===== src/rtl/pool_pkg.sv =====
// Shared definitions for the ReLU + 2x2 max-pool stage: default sample width,
// counter-width helper and the signed ReLU / max helpers.
package pool_pkg;

    localparam int D_BW_DEFAULT = 16;
    // Helpers work on a wide signed type so any D_BW up to 32 can use them.
    localparam int FN_BW = 32;

    function automatic int cnt_w(input int n);
        return (n <= 1) ? 1 : $clog2(n);
    endfunction

    function automatic logic signed [FN_BW-1:0] relu(input logic signed [FN_BW-1:0] x);
        return (x < 32'sd0) ? {FN_BW{1'b0}} : x;
    endfunction

    function automatic logic signed [FN_BW-1:0] max2(input logic signed [FN_BW-1:0] a,
                                                     input logic signed [FN_BW-1:0] b);
        return (a > b) ? a : b;
    endfunction

endpackage


===== src/rtl/pool_line_buffer.sv =====
// Half-row store of horizontal pair maxima: synchronous write, asynchronous read.
module pool_line_buffer #(
    parameter int D_BW  = 16,
    parameter int DEPTH = 4,
    parameter int AW    = 2
) (
    input  logic            clk,
    input  logic            wr_en,
    input  logic [AW-1:0]   wr_addr,
    input  logic [D_BW-1:0] wr_data,
    input  logic [AW-1:0]   rd_addr,
    output logic [D_BW-1:0] rd_data
);

    logic [D_BW-1:0] mem_r [DEPTH];

    // Contents need no reset: every entry is rewritten on an even row before it is read.
    always_ff @(posedge clk) begin
        if (wr_en) begin
            mem_r[wr_addr] <= wr_data;
        end
    end

    assign rd_data = mem_r[rd_addr];

endmodule


===== src/rtl/relu_maxpool_2x2.sv =====
// Streaming ReLU followed by 2x2 stride-2 max pooling over a raster-order
// feature map, using one half-width row of partial maxima.
module relu_maxpool_2x2
    import pool_pkg::*;
#(
    parameter int D_BW  = D_BW_DEFAULT,
    parameter int IMG_W = 8,
    parameter int IMG_H = 8
) (
    input  logic                   i_clk,
    input  logic                   i_rst,
    input  logic                   i_valid,
    input  logic signed [D_BW-1:0] i_data,
    output logic                   o_valid,
    output logic        [D_BW-1:0] o_data,
    output logic                   o_last
);

    localparam int CW = cnt_w(IMG_W);
    localparam int RW = cnt_w(IMG_H);
    localparam int HW = IMG_W / 2;
    localparam int AW = cnt_w(HW);

    logic        [CW-1:0]   col_r;
    logic        [RW-1:0]   row_r;
    logic signed [D_BW-1:0] hmax_r;

    logic signed [D_BW-1:0] relu_s;
    logic signed [D_BW-1:0] pair_max_s;
    logic signed [D_BW-1:0] win_max_s;
    logic signed [D_BW-1:0] lb_rd_s;
    logic        [AW-1:0]   lb_addr_s;
    logic                   lb_wr_en_s;
    logic                   last_col_s;
    logic                   last_row_s;

    // Datapath: ReLU, horizontal pair max, full-window max and line-buffer control.
    always_comb begin
        relu_s     = D_BW'(relu(FN_BW'(i_data)));
        pair_max_s = D_BW'(max2(FN_BW'(hmax_r), FN_BW'(relu_s)));
        win_max_s  = D_BW'(max2(FN_BW'(lb_rd_s), FN_BW'(pair_max_s)));
        lb_addr_s  = AW'(col_r >> 1);
        last_col_s = (col_r == CW'(IMG_W - 1));
        last_row_s = (row_r == RW'(IMG_H - 1));
        lb_wr_en_s = i_valid & ~i_rst & col_r[0] & ~row_r[0];
    end

    pool_line_buffer #(
        .D_BW  (D_BW),
        .DEPTH (HW),
        .AW    (AW)
    ) u_line_buf (
        .clk     (i_clk),
        .wr_en   (lb_wr_en_s),
        .wr_addr (lb_addr_s),
        .wr_data (pair_max_s),
        .rd_addr (lb_addr_s),
        .rd_data (lb_rd_s)
    );

    // Raster counters, pending-pair register and registered pooled outputs.
    always_ff @(posedge i_clk) begin
        if (i_rst) begin
            col_r   <= {CW{1'b0}};
            row_r   <= {RW{1'b0}};
            hmax_r  <= {D_BW{1'b0}};
            o_data  <= {D_BW{1'b0}};
            o_valid <= 1'b0;
            o_last  <= 1'b0;
        end else begin
            o_valid <= 1'b0;
            o_last  <= 1'b0;
            if (i_valid) begin
                if (last_col_s) begin
                    col_r <= {CW{1'b0}};
                    row_r <= last_row_s ? {RW{1'b0}} : row_r + RW'(1'b1);
                end else begin
                    col_r <= col_r + CW'(1'b1);
                end
                if (!col_r[0]) begin
                    hmax_r <= relu_s;
                end
                // Bottom-right of a window: emit the max of all four samples.
                if (col_r[0] && row_r[0]) begin
                    o_data  <= win_max_s;
                    o_valid <= 1'b1;
                    o_last  <= last_row_s & last_col_s;
                end
            end
        end
    end

endmodule

===== config.mk =====
export PLATFORM = asap7
export DESIGN_NAME = relu_maxpool_2x2
export DESIGN_NICKNAME = d
export VERILOG_FILES = /design/src/rtl/pool_pkg.sv /design/src/rtl/pool_line_buffer.sv /design/src/rtl/relu_maxpool_2x2.sv
export SDC_FILE = /design/constraint.sdc
export NUM_CORES = 1
export LEC_CHECK = 0
export BUFFER_PORTS_ARGS = -buffer_cell BUFx2_ASAP7_75t_R
export CORE_ASPECT_RATIO = 1.4
export CORE_MARGIN = 1.5
export CORE_UTILIZATION = 45
export CORNER = BC
export DETAILED_ROUTE_END_ITERATION = 6
export PLACE_DENSITY_LB_ADDON = 0.1
export SKIP_CTS_REPAIR_TIMING = 1
export SLEW_MARGIN = 20
export SYNTH_ARGS = -nofsm -noshare
export SYNTH_HDL_FRONTEND = slang
export SYNTH_SLANG_ARGS = --single-unit

===== constraint.sdc =====
# times in ps, capacitances in fF
create_clock -name i_clk -period 400 [get_ports i_clk]
set_input_delay 80 -clock i_clk [delete_from_list [all_inputs] [get_ports i_clk]]
set_output_delay 80 -clock i_clk [all_outputs]
set_load 1 [all_outputs]

==> summary.md, run 1 <==
| Metric | Value |
|---|---|
| # H-tree levels | 3 |
| Number of global-route vias before repair | 6535 |
| CP Launch Type | input port |
| Avg Cell Area, Syn | 0.123 µm² |
| Leak Pwr | 72.1 nW |
| Yosys warnings | 1 |
| Clk buf depth | 2 |
| Fin. Hold Viols | 0 |
| Finished Core Util | 0.535 |
| Die X | 15.0 µm |
| Final WS setup | -0.227 ps |
| Number of max-cap violations | 0 |
| Slowest stage cell on the critical path | OR4x1 |
| Initial Utilization | 0.461 |
| Share of layout cells above drive strength 1 | 0.423 |
| Area of the core | 197 µm² |
| Period minus WS final | 400 ps |
| Synth top area share | 0.320 |
| Status | complete, but fails checks |
| Syn Inst Count | 741 |
| Most used standard cell by instance count after synthesis | NAND2x1 |
| Area delta synth->final | 16.0% |
| DP HPWL | 1570 µm |
| Commonest cells in the netlist | NAND2x1, DFFHQNx1, OA21x2, INVx1, OA211x2 |
| Setup Viol. Count Final | 1 |
| PwrDens | 11900 nW/µm² |
| Delay-heaviest family, CP | compound AO/OA/AOI/OAI gates |
| Fraction of registers with async set/reset | 0 |
| Die Y | 19.8 µm |
| CP endpoint kind | flip-flop |
| Port-buffer cells | 35 |
| Final instance area | 106 µm² |
| Wire length on M2 | 788 µm |
| CP arrival | 442 ps |
| DRT Pass-1 Iters | 4 |
| Antenna-violating nets left | 0 |
| Hold crit path type | flip-flop to flip-flop |
| Max FO, Critical Path | 15 |
| Slew Viols, Final | 0 |
| Largest cells by area after synthesis | DFFHQNx1, NAND2x1, OA21x2 |
| Largest net degree at the start of global routing | 31 |
| Slew HR | 0.426 |
| CP dominant cell by count | BUFx3 |
| Wirelength per Cell | 2.14 µm |
| Synthesized net count | 760 |
| Fin nets | 867 |
| First-pass GRT wire length | 3220 µm |
| Biggest area consumer among synthesized cells | DFFHQNx1 |
| Design Power | 1.25 mW |
| Num ports | 37 |
| Latest clock arrival within the worst-skew pair | 53 ps |
| Distinct cells, synth | 44 |
| Sequential element share of the synthesized area | 0.320 |
| TritonCTS clock tree | done |
| Remaining Overflow, GRT | 0 |
| Worst path max stage delay | 32 ps |
| Final non-filler cell total | 975 |
| VDD IR max | 3.05 mV |
| Final period utilization | 1.00 |
| Starting DRT DRC Count | 98 |
| Syn Std Cell Area | 91.1 µm² |
| Placed Area | 102 µm² |
| Setup CP Type | input port to flip-flop |
| Buf/Inv on CP | 6 |
| Post-DR vias/cell | 7.23 |
| Failing checks | setup timing |
| M4 routed WL | 109 µm |
| Clock skew | 5.05 ps |
| Gp weighted congestion | 0.564 |
| Root Driver | BUFx4 |
| #FFs+latches synth | 100 |
| Worst R2R Setup Slack | 2 ps |
| GRT Total Usage | 0.0837 |
| Fillers | 1093 |
| Num CTS Buffers | 9 |
| Ant. Diodes | 0 |
| M3 wire len | 1140 µm |
| Placed cells | 949 |
| Cell Rows | 61 |
| Crit path cell chain | BUFx3 -> INVx8 -> NAND2x1 -> AO22x1 -> OR4x1 -> OAI22x1 -> BUFx3 -> AOI21x1 -> BUFx6f -> BUFx6f -> OR3x1 -> AO33x2 -> OR3x1 -> AND3x1 -> OA31x2 -> BUFx3 -> OAI21x1 -> AO221x1 |
| Clock Sink Count | 100 |
| CP Data Required Time | 441 ps |
| Fmax | 2.50 GHz |
| RSZ-0062 raised after global routing | yes |
| Die area | 298 µm² |
| DP Worst Slack | -63.8 ps |
| Most used flip-flop cell after synthesis | DFFHQNx1 |
| DRC viols | 0 |
| Worst slew pin tran | 184 ps |
| Clk slew on worst S/H paths | 24 ps |
| Final WL | 2090 µm |
| Routed via count | 7049 |
tightest hold or removal path, delay by kind of cell (launching register included):
| kind | cells | cell delay [ps] |
|---|---|---|
| AOI/OAI and AO/OA | 1 | 11 |
| DFF | 1 | 41 |
| and+or+nand+nor | 1 | 7 |
registers in the layout, summed over array words and instances, names as in the netlist, named ones only:
| signal | count |
|---|---|
| hmax_r | 15 |
| col_r | 3 |
| o_data | 15 |
| u_line_buf.mem_r | 60 |
| o_valid | 1 |
| o_last | 1 |
| row_r | 3 |
routing by layer:
layer,vias to the layer above,track usage,part of all wire
M1,2804,-,-
M2,3908,0.170,0.38
M3,280,0.194,0.55
M4,55,0.0180,0.052
M5,2,0.0200,0.024
M6,0,0,0
M7,-,0,0
layout by cell type (no fill, tap or decap), types with 3 or more instances in the layout:
master,n
AOI211x1,7
BUFx3,100
BUFx2,34
XNOR2x2,6
AO21x2,5
OR5x1,3
BUFx4,9
OA21x2,70
AO221x1,19
DFFHQNx1,100
OAI22x1,4
AOI22x1,3
AO22x1,5
AND4x1,8
NOR2x1,27
OR4x1,14
INVx1,60
MAJx2,4
AND3x1,34
OR3x1,15
OA211x2,50
OR2x2,18
OAI21x1,27
INVx8,3
AO21x1,36
AND2x2,32
AOI21x1,7
BUFx6f,10
NAND2x1,115
worst paths after layout:
path | start | endpoint | cells past startpoint
worst max-delay path | i_data[15] | o_data[0] | 18
worst min-delay path | u_line_buf.mem_r[2][12] | u_line_buf.mem_r[2][12] | 2
worst max register to register | hmax_r[13] | o_data[0] | 12
worst min register to register | u_line_buf.mem_r[2][12] | u_line_buf.mem_r[2][12] | 2
kinds of logic (layout without fill, tap and decap cells):
kind of cell,count (synthesis),after routing,share of synthesized area
and+or+nand+nor,276,277,0.276
adders and majority gates,4,4,0.00576
DFF,100,100,0.320
buffers and inverters,113,222,0.0808
AOI/OAI and AO/OA,238,240,0.301
other,1,1,0.000480
xor gates and xnor gates,9,9,0.0160
metrics by stage:
| stage | TNS, ps | hold slack (ps) |
|---|---|---|
| floorplan | -325 | 42.0 |
| global placement | -810 | 43.6 |
| detailed placement | -877 | 44.0 |
| CTS | -56.0 | 45.0 |
| global route | -61.0 | 46.3 |
| finish | -0.227 | 45.0 |
area by class of cell:
type                       instances  area (µm²)  share of cell area
multi-input combinational        530        54.9               0.520
sequential                       100        29.2               0.276
timing repair buffer             144        12.7               0.120
tap                              122        3.56              0.0337
inverter                          61        2.77              0.0262
clock buffer                      12        1.91              0.0181
clock inverter                     4       0.496             0.00469
timing repair inverter             1      0.0875            0.000828
tie                                1      0.0437            0.000414
power by group:
group | internal (mW) | leakage [nW] | switching, mW
clock | 0.137 | 2.11 | 0.152
combinational | 0.253 | 55.5 | 0.229
sequential | 0.444 | 14.5 | 0.0370
(Power assumes the default switching activity.)
==> run 2, diff against run 1 <==
--- a/config.mk
+++ b/config.mk
@@ -10,6 +10,7 @@
 export CORE_MARGIN = 1.5
 export CORE_UTILIZATION = 45
 export CORNER = BC
+export CTS_BUF_LIST = BUFx4_ASAP7_75t_R
 export DETAILED_ROUTE_END_ITERATION = 6
 export PLACE_DENSITY_LB_ADDON = 0.1
 export SKIP_CTS_REPAIR_TIMING = 1
==> run 2 against run 1 <==
Global-route usage barely moved; the flow now finishes without violations; core utilization fell by 0.37 points; critical path depth did not move; flip-flop and latch count did not move; critical endpoint is now o_data[8]; total power fell by 5.2%; die area did not move.
==> summary.md, run 2 (synthesized netlist as in run 1, its figures left out) <==
| Metric | Value |
|---|---|
| Fin. Hold Viols | 0 (unchanged) |
| Final non-filler cell total | 974 (-0.10%) |
| Area of the core | 197 µm² (unchanged) |
| Final WS setup | 0.380 ps (+0.607 ps) |
| Setup Viol. Count Final | 0 (-1) |
| Setup CP Type | input port to flip-flop |
| Max reg flops | 60 (unchanged) |
| Commonest cells after routing, fill and taps aside | NAND2x1, DFFHQNx1, BUFx3 |
| DRC viols | 0 (unchanged) |
| Area of the multi-input gates | 55.0 µm² (+0.11%) |
| Cell Rows | 61 (unchanged) |
| Design Power | 1.19 mW (-5.2%) |
| Number of global-route vias before repair | 6540 (+0.077%) |
| # H-tree levels | 3 (unchanged) |
| Period minus WS final | 400 ps (-0.607 ps) |
| Placed cells | 949 (unchanged) |
| Wire length on M2 | 784 µm (-0.51%) |
| Clock skew | 5.03 ps (-0.0232 ps) |
| DP Worst Slack | -63.8 ps (unchanged) |
| Max FO, Critical Path | 15 (unchanged) |
| Area delta synth->final | 15.2% |
| Slew Viols, Final | 0 (unchanged) |
| CP Launch Type | input port |
| Antenna-violating nets left | 0 (unchanged) |
| M4 routed WL | 110 µm (+0.92%) |
| PwrDens | 11300 nW/µm² (-4.6%) |
| Die area | 298 µm² (unchanged) |
| Hold crit path type | flip-flop to flip-flop |
| Initial Utilization | 0.461 (unchanged) |
| Largest net degree at the start of global routing | 31 (unchanged) |
| Status | complete, no violations |
| VDD IR max | 2.71 mV (-11%) |
| WHS | 45.0 ps (+0.0155 ps) |
| Largest registers | u_line_buf.mem_r x60, hmax_r x15, o_data x15 |
| Leading cell type in the layout, fill and taps excluded | NAND2x1 |
| CP Data Required Time | 442 ps (about the same) |
| Final period utilization | 0.999 (-0.00152) |
| Fillers | 1090 (-0.27%) |
| Num CTS Buffers | 9 (unchanged) |
| TritonCTS clock tree | done |
| Port-buffer cells | 35 (unchanged) |
| M3 wire len | 1150 µm (+0.70%) |
| Remaining Overflow, GRT | 0 (unchanged) |
| Post-DR vias/cell | 7.36 (+1.8%) |
| Number of max-cap violations | 0 (unchanged) |
| Share of layout cells above drive strength 1 | 0.424 (+0.000497) |
| Die X | 15.0 µm (unchanged) |
| Clk slew on worst S/H paths | 24 ps (about the same) |
| CP endpoint kind | flip-flop |
| Gp weighted congestion | 0.564 (unchanged) |
| Leak Pwr | 71.3 nW (-1.1%) |
| Routed via count | 7168 (+1.7%) |
| CP arrival | 442 ps (about the same) |
| Finished Core Util | 0.531 (-0.00369) |
| Worst slew pin tran | 186 ps (+2.05 ps) |
| Clk buf depth | 2 (unchanged) |
| DP HPWL | 1570 µm (unchanged) |
| Fin nets | 866 (-0.12%) |
| Slew HR | 0.420 (-0.00640) |
| Root Driver | BUFx4 |
| RSZ-0062 raised after global routing | yes |
| Reg area | 29.2 µm² (unchanged) |
| DRT Pass-1 Iters | 5 (+1) |
| Num ports | 37 (unchanged) |
| Ant. Diodes | 0 (unchanged) |
| Starting DRT DRC Count | 123 (+26%) |
| Wirelength per Cell | 2.15 µm (+0.34%) |
| Reg with most FFs | u_line_buf.mem_r |
| Clock Sink Count | 100 (unchanged) |
| Die Y | 19.8 µm (unchanged) |
| Fmax | 2.50 GHz (+0.15%) |
| GRT Total Usage | 0.0835 (-0.000208) |
| First-pass GRT wire length | 3220 µm (unchanged) |
| Latest clock arrival within the worst-skew pair | 53 ps (about the same) |
| Final WL | 2090 µm (+0.24%) |
[run 2: changes by cell type in the layout (fill, tap and decap cells not counted), sizes merged]
| cell | delta |
|---|---|
| INV | +3 |
| BUF | -4 |
[run 2: area by class of cell]
| class | instances | area share |
|---|---|---|
| clock buffers | 9 | 0.00876 |
| well taps | 122 | 0.0339 |
| multi-input cells | 530 | 0.524 |
| flip-flops and latches | 100 | 0.278 |
| inverters | 61 | 0.0264 |
| repair buffers | 143 | 0.121 |
| repair inverters | 1 | 0.000834 |
| tie cells | 1 | 0.000417 |
| clock inverters | 7 | 0.00695 |
[run 2: final timing paths]
path	cells after the start	startpoint	slack [ps]	to
setup / recovery	18	i_data[15]	0.4	o_data[8]
hold / removal	2	u_line_buf.mem_r[2][12]	45	u_line_buf.mem_r[2][12]
setup reg to reg	13	hmax_r[13]	0.7	o_data[0]
hold reg to reg	2	u_line_buf.mem_r[2][12]	45	u_line_buf.mem_r[2][12]
[run 2: per-layer routing]
metal,part of all wire,vias to the layer above,track usage
M7,0,-,0
M6,0,2,0
M5,0.024,2,0.0209
M4,0.053,54,0.0157
M3,0.55,318,0.194
M2,0.37,3990,0.170
M1,-,2802,-
[run 2: critical path, cell delays in order]
cell and delay, ps:
BUFx3 19, INVx8 14, NAND2x1 9, AO22x1 22, OR4x1 32, OAI22x1 17, BUFx3 17, AOI21x1 11
BUFx6f 18, BUFx6f 14, OR3x1 26, AO33x2 31, OR3x1 21, AND3x1 14, OA31x2 24, BUFx6f 17
OAI21x1 20, AO221x1 25
[run 2: power by group]
part	total [mW]	switching, mW	internal, mW
Clock	0.222	0.153	0.0692
Sequential	0.481	0.0372	0.444
Combinational	0.484	0.230	0.254
Total	1.19	0.421	0.767
[run 2: through the flow]
stage | instance area [µm²] | TNS [ps]
6_report | 105 | 0
5_1_grt | 105 | -56.7
4_1_cts | 104 | -61.4
3_5_place_dp | 102 | -877
3_3_place_gp | 102 | -810
2_1_floorplan | 91.2 | -325
==> run 3, diff against run 2 <==
--- a/config.mk
+++ b/config.mk
@@ -13,7 +13,6 @@
 export CTS_BUF_LIST = BUFx4_ASAP7_75t_R
 export DETAILED_ROUTE_END_ITERATION = 6
 export PLACE_DENSITY_LB_ADDON = 0.1
-export SKIP_CTS_REPAIR_TIMING = 1
 export SLEW_MARGIN = 20
 export SYNTH_ARGS = -nofsm -noshare
 export SYNTH_HDL_FRONTEND = slang
==> constraint.sdc (replaced) <==
# times in ps, capacitances in fF
create_clock -name i_clk -period 469 [get_ports i_clk]
set_input_delay 93.8 -clock i_clk [delete_from_list [all_inputs] [get_ports i_clk]]
set_output_delay 93.8 -clock i_clk [all_outputs]
set_load 1 [all_outputs]
==> run 3 against run 2 <==
Largest power group is now registers; combinational power shrank 24%; largest cell class unchanged; wire length fell by 2.7%; total power shrank 18%.
==> summary.md, run 3 (synthesized netlist as in run 1, its figures left out) <==
| Metric | Value |
|---|---|
| DP HPWL | 1560 µm (-0.36%) |
| Number of global-route vias before repair | 6322 (-3.3%) |
| Worst slew pin tran | 183 ps (-2.78 ps) |
| Most Crowded Layer GR | M3 |
| Clk slew on worst S/H paths | 25 ps (about the same) |
| Die Y | 19.8 µm (unchanged) |
| DRC viols | 0 (unchanged) |
| CP Data Required Time | 512 ps (+70 ps) |
| CP endpoint kind | flip-flop |
| Reg area | 29.2 µm² (unchanged) |
| Final non-filler cell total | 916 (-6.0%) |
| Clock Sink Count | 100 (unchanged) |
| Area delta synth->final | 9.67% |
| Root Driver | BUFx4 |
| TritonCTS clock tree | done |
| CP dominant cell by count | OR4x1 |
| Sw frac | 0.357 (+0.00241) |
| Antenna-violating nets left | 0 (unchanged) |
| Gp weighted congestion | 0.548 (-2.8%) |
| Routed via count | 6733 (-6.1%) |
| Reg with most FFs | u_line_buf.mem_r |
| VDD IR max | 2.11 mV (-22%) |
| Cell Rows | 61 (unchanged) |
| CP arrival | 467 ps (+26 ps) |
| Num CTS Buffers | 9 (unchanged) |
| Largest registers | u_line_buf.mem_r x60, hmax_r x15, o_data x15 |
| Die area | 298 µm² (unchanged) |
| Share of layout cells above drive strength 1 | 0.378 (-0.0459) |
| Cell Int Power | 625 µW (-19%) |
| Final instance area | 99.9 µm² (-4.8%) |
| Fin. Hold Viols | 0 (unchanged) |
| DRT Pass-1 Iters | 4 (-1) |
| GR M4 Demand/Resource | 0.0138 (-0.00184) |
| Placed Area | 97.8 µm² (-4.1%) |
| Setup CP Type | flip-flop to flip-flop |
| Design Power | 971 µW (-18%) |
| Fmax | 2.36 GHz |
| Status | complete, no violations |
| M2 Use GR | 0.169 (-0.00104) |
| Final WS setup | 44.6 ps (+44.2 ps) |
| First-pass GRT wire length | 3170 µm (-1.5%) |
| Clk pwr share | 0.195 (+0.008) |
| PwrDens | 9720 nW/µm² (-14%) |
| CTS resizes | 0 |
| Hold crit path type | flip-flop to flip-flop |
| Clock skew | 4.91 ps (-0.118 ps) |
| Post CTS Setup Buffer Count | 0 |
| Worst path max stage delay | 63 ps (+31 ps) |
| Period minus WS final | 424 ps |
| Number of max-cap violations | 0 (unchanged) |
| Max FO, Critical Path | 15 (unchanged) |
| Placed cells | 900 (-5.2%) |
| Switch Pwr | 346 µW (-18%) |
| Leak Pwr | 65.7 nW (-7.9%) |
| Area of the core | 197 µm² (unchanged) |
| Starting DRT DRC Count | 117 (-4.9%) |
| Max reg flops | 60 (unchanged) |
| Finished Core Util | 0.506 (-0.0253) |
| Initial Utilization | 0.461 (unchanged) |
| GRT Total Usage | 0.0827 (-0.000758) |
| Leading cell type in the layout, fill and taps excluded | NAND2x1 |
| Largest net degree at the start of global routing | 31 (unchanged) |
| Remaining Overflow, GRT | 0 (unchanged) |
| # H-tree levels | 3 (unchanged) |
| Slew HR | 0.429 (+0.00869) |
| Post-DR vias/cell | 7.35 (-0.12%) |
| Die X | 15.0 µm (unchanged) |
| Ant. Diodes | 0 (unchanged) |
| Wirelength per Cell | 2.22 µm (+3.5%) |
| Area of the multi-input gates | 54.5 µm² (-0.82%) |
| CP Launch Type | flip-flop |
| Num ports | 37 (unchanged) |
| Final WL | 2040 µm (-2.7%) |
| Logic pwr share | 0.379 (-0.029) |
| DP Worst Slack | -6.80 ps (+57.0 ps) |
| Slowest stage cell on the critical path | DFFHQNx1 |
| Port-buffer cells | 35 (unchanged) |
| Setup Viol. Count Final | 0 (unchanged) |
| Commonest cells after routing, fill and taps aside | NAND2x1, DFFHQNx1, OA21x2 |
| Crit path cell chain | XNOR2x1 -> OR4x1 -> OA211x2 -> OR4x1 -> OR3x2 -> BUFx6f -> AND4x1 -> OR4x1 -> AO211x2 -> OR4x1 -> OR5x2 -> OAI21x1 -> AO221x1 |
| CTS Hold Bufs | 0 |
| Fillers | 1062 (-2.6%) |
| M3 Usage GRT | 0.192 (-0.00233) |
| Fin nets | 808 (-6.7%) |
| RSZ-0062 raised after global routing | no |
| Reg power frac | 0.426 (+0.021) |
| Latest clock arrival within the worst-skew pair | 52 ps (about the same) |
| Clk buf depth | 2 (unchanged) |
| Final period utilization | 0.905 |
| Slew Viols, Final | 0 (unchanged) |
[run 3: per-stage QoR]
step | hold slack [ps] | TNS (ps)
floorplan | 42.0 | 0
global placement | 43.6 | -31.0
detailed placement | 43.1 | -82.7
CTS | 43.8 | 0
global route | 45.8 | 0
finish | 43.9 | 0
[run 3: per-layer routing]
layer  routed length, µm  vias up
M5                    61        0
M4                    91       47
M3                  1110      249
M6                     0        0
M2                   774     3758
M7                     0        -
M1                     -     2679
[run 3: cell type report]
class                           count  area share
Multi-Input combinational cell    527       0.546
Clock inverter                      7      0.0114
Tie cell                            1    0.000438
Clock buffer                        9     0.00920
Sequential cell                   100       0.292
Timing Repair Buffer               89      0.0787
Tap cell                          122      0.0356
Inverter                           61      0.0270
[run 3: final timing paths]
check | start | end | slack (ps) | cells after the start
setup / recovery | hmax_r[13] | o_data[10] | 45 | 13
hold / removal | row_r[2] | o_last | 44 | 2
setup reg to reg | hmax_r[13] | o_data[10] | 45 | 13
hold reg to reg | row_r[2] | o_last | 44 | 2
[run 3: power by group through the flow]
stage          clock network, mW  logic (mW)  registers (mW)
6_report                   0.189       0.368           0.414
5_1_grt                    0.199       0.384           0.417
4_1_cts                    0.191       0.368           0.414
3_5_place_dp                   0       0.367           0.427
3_3_place_gp                   0       0.364           0.427
2_1_floorplan                  0       0.313           0.422
[run 3: worst max-delay path, delay by kind of cell, from the launching register on]
kind / cells / cell delay [ps]
and+or+nand+nor: 7 / 205
buffers and inverters: 1 / 19
xor gates and xnor gates: 1 / 23
AOI/OAI and AO/OA: 4 / 102
DFF: 1 / 63
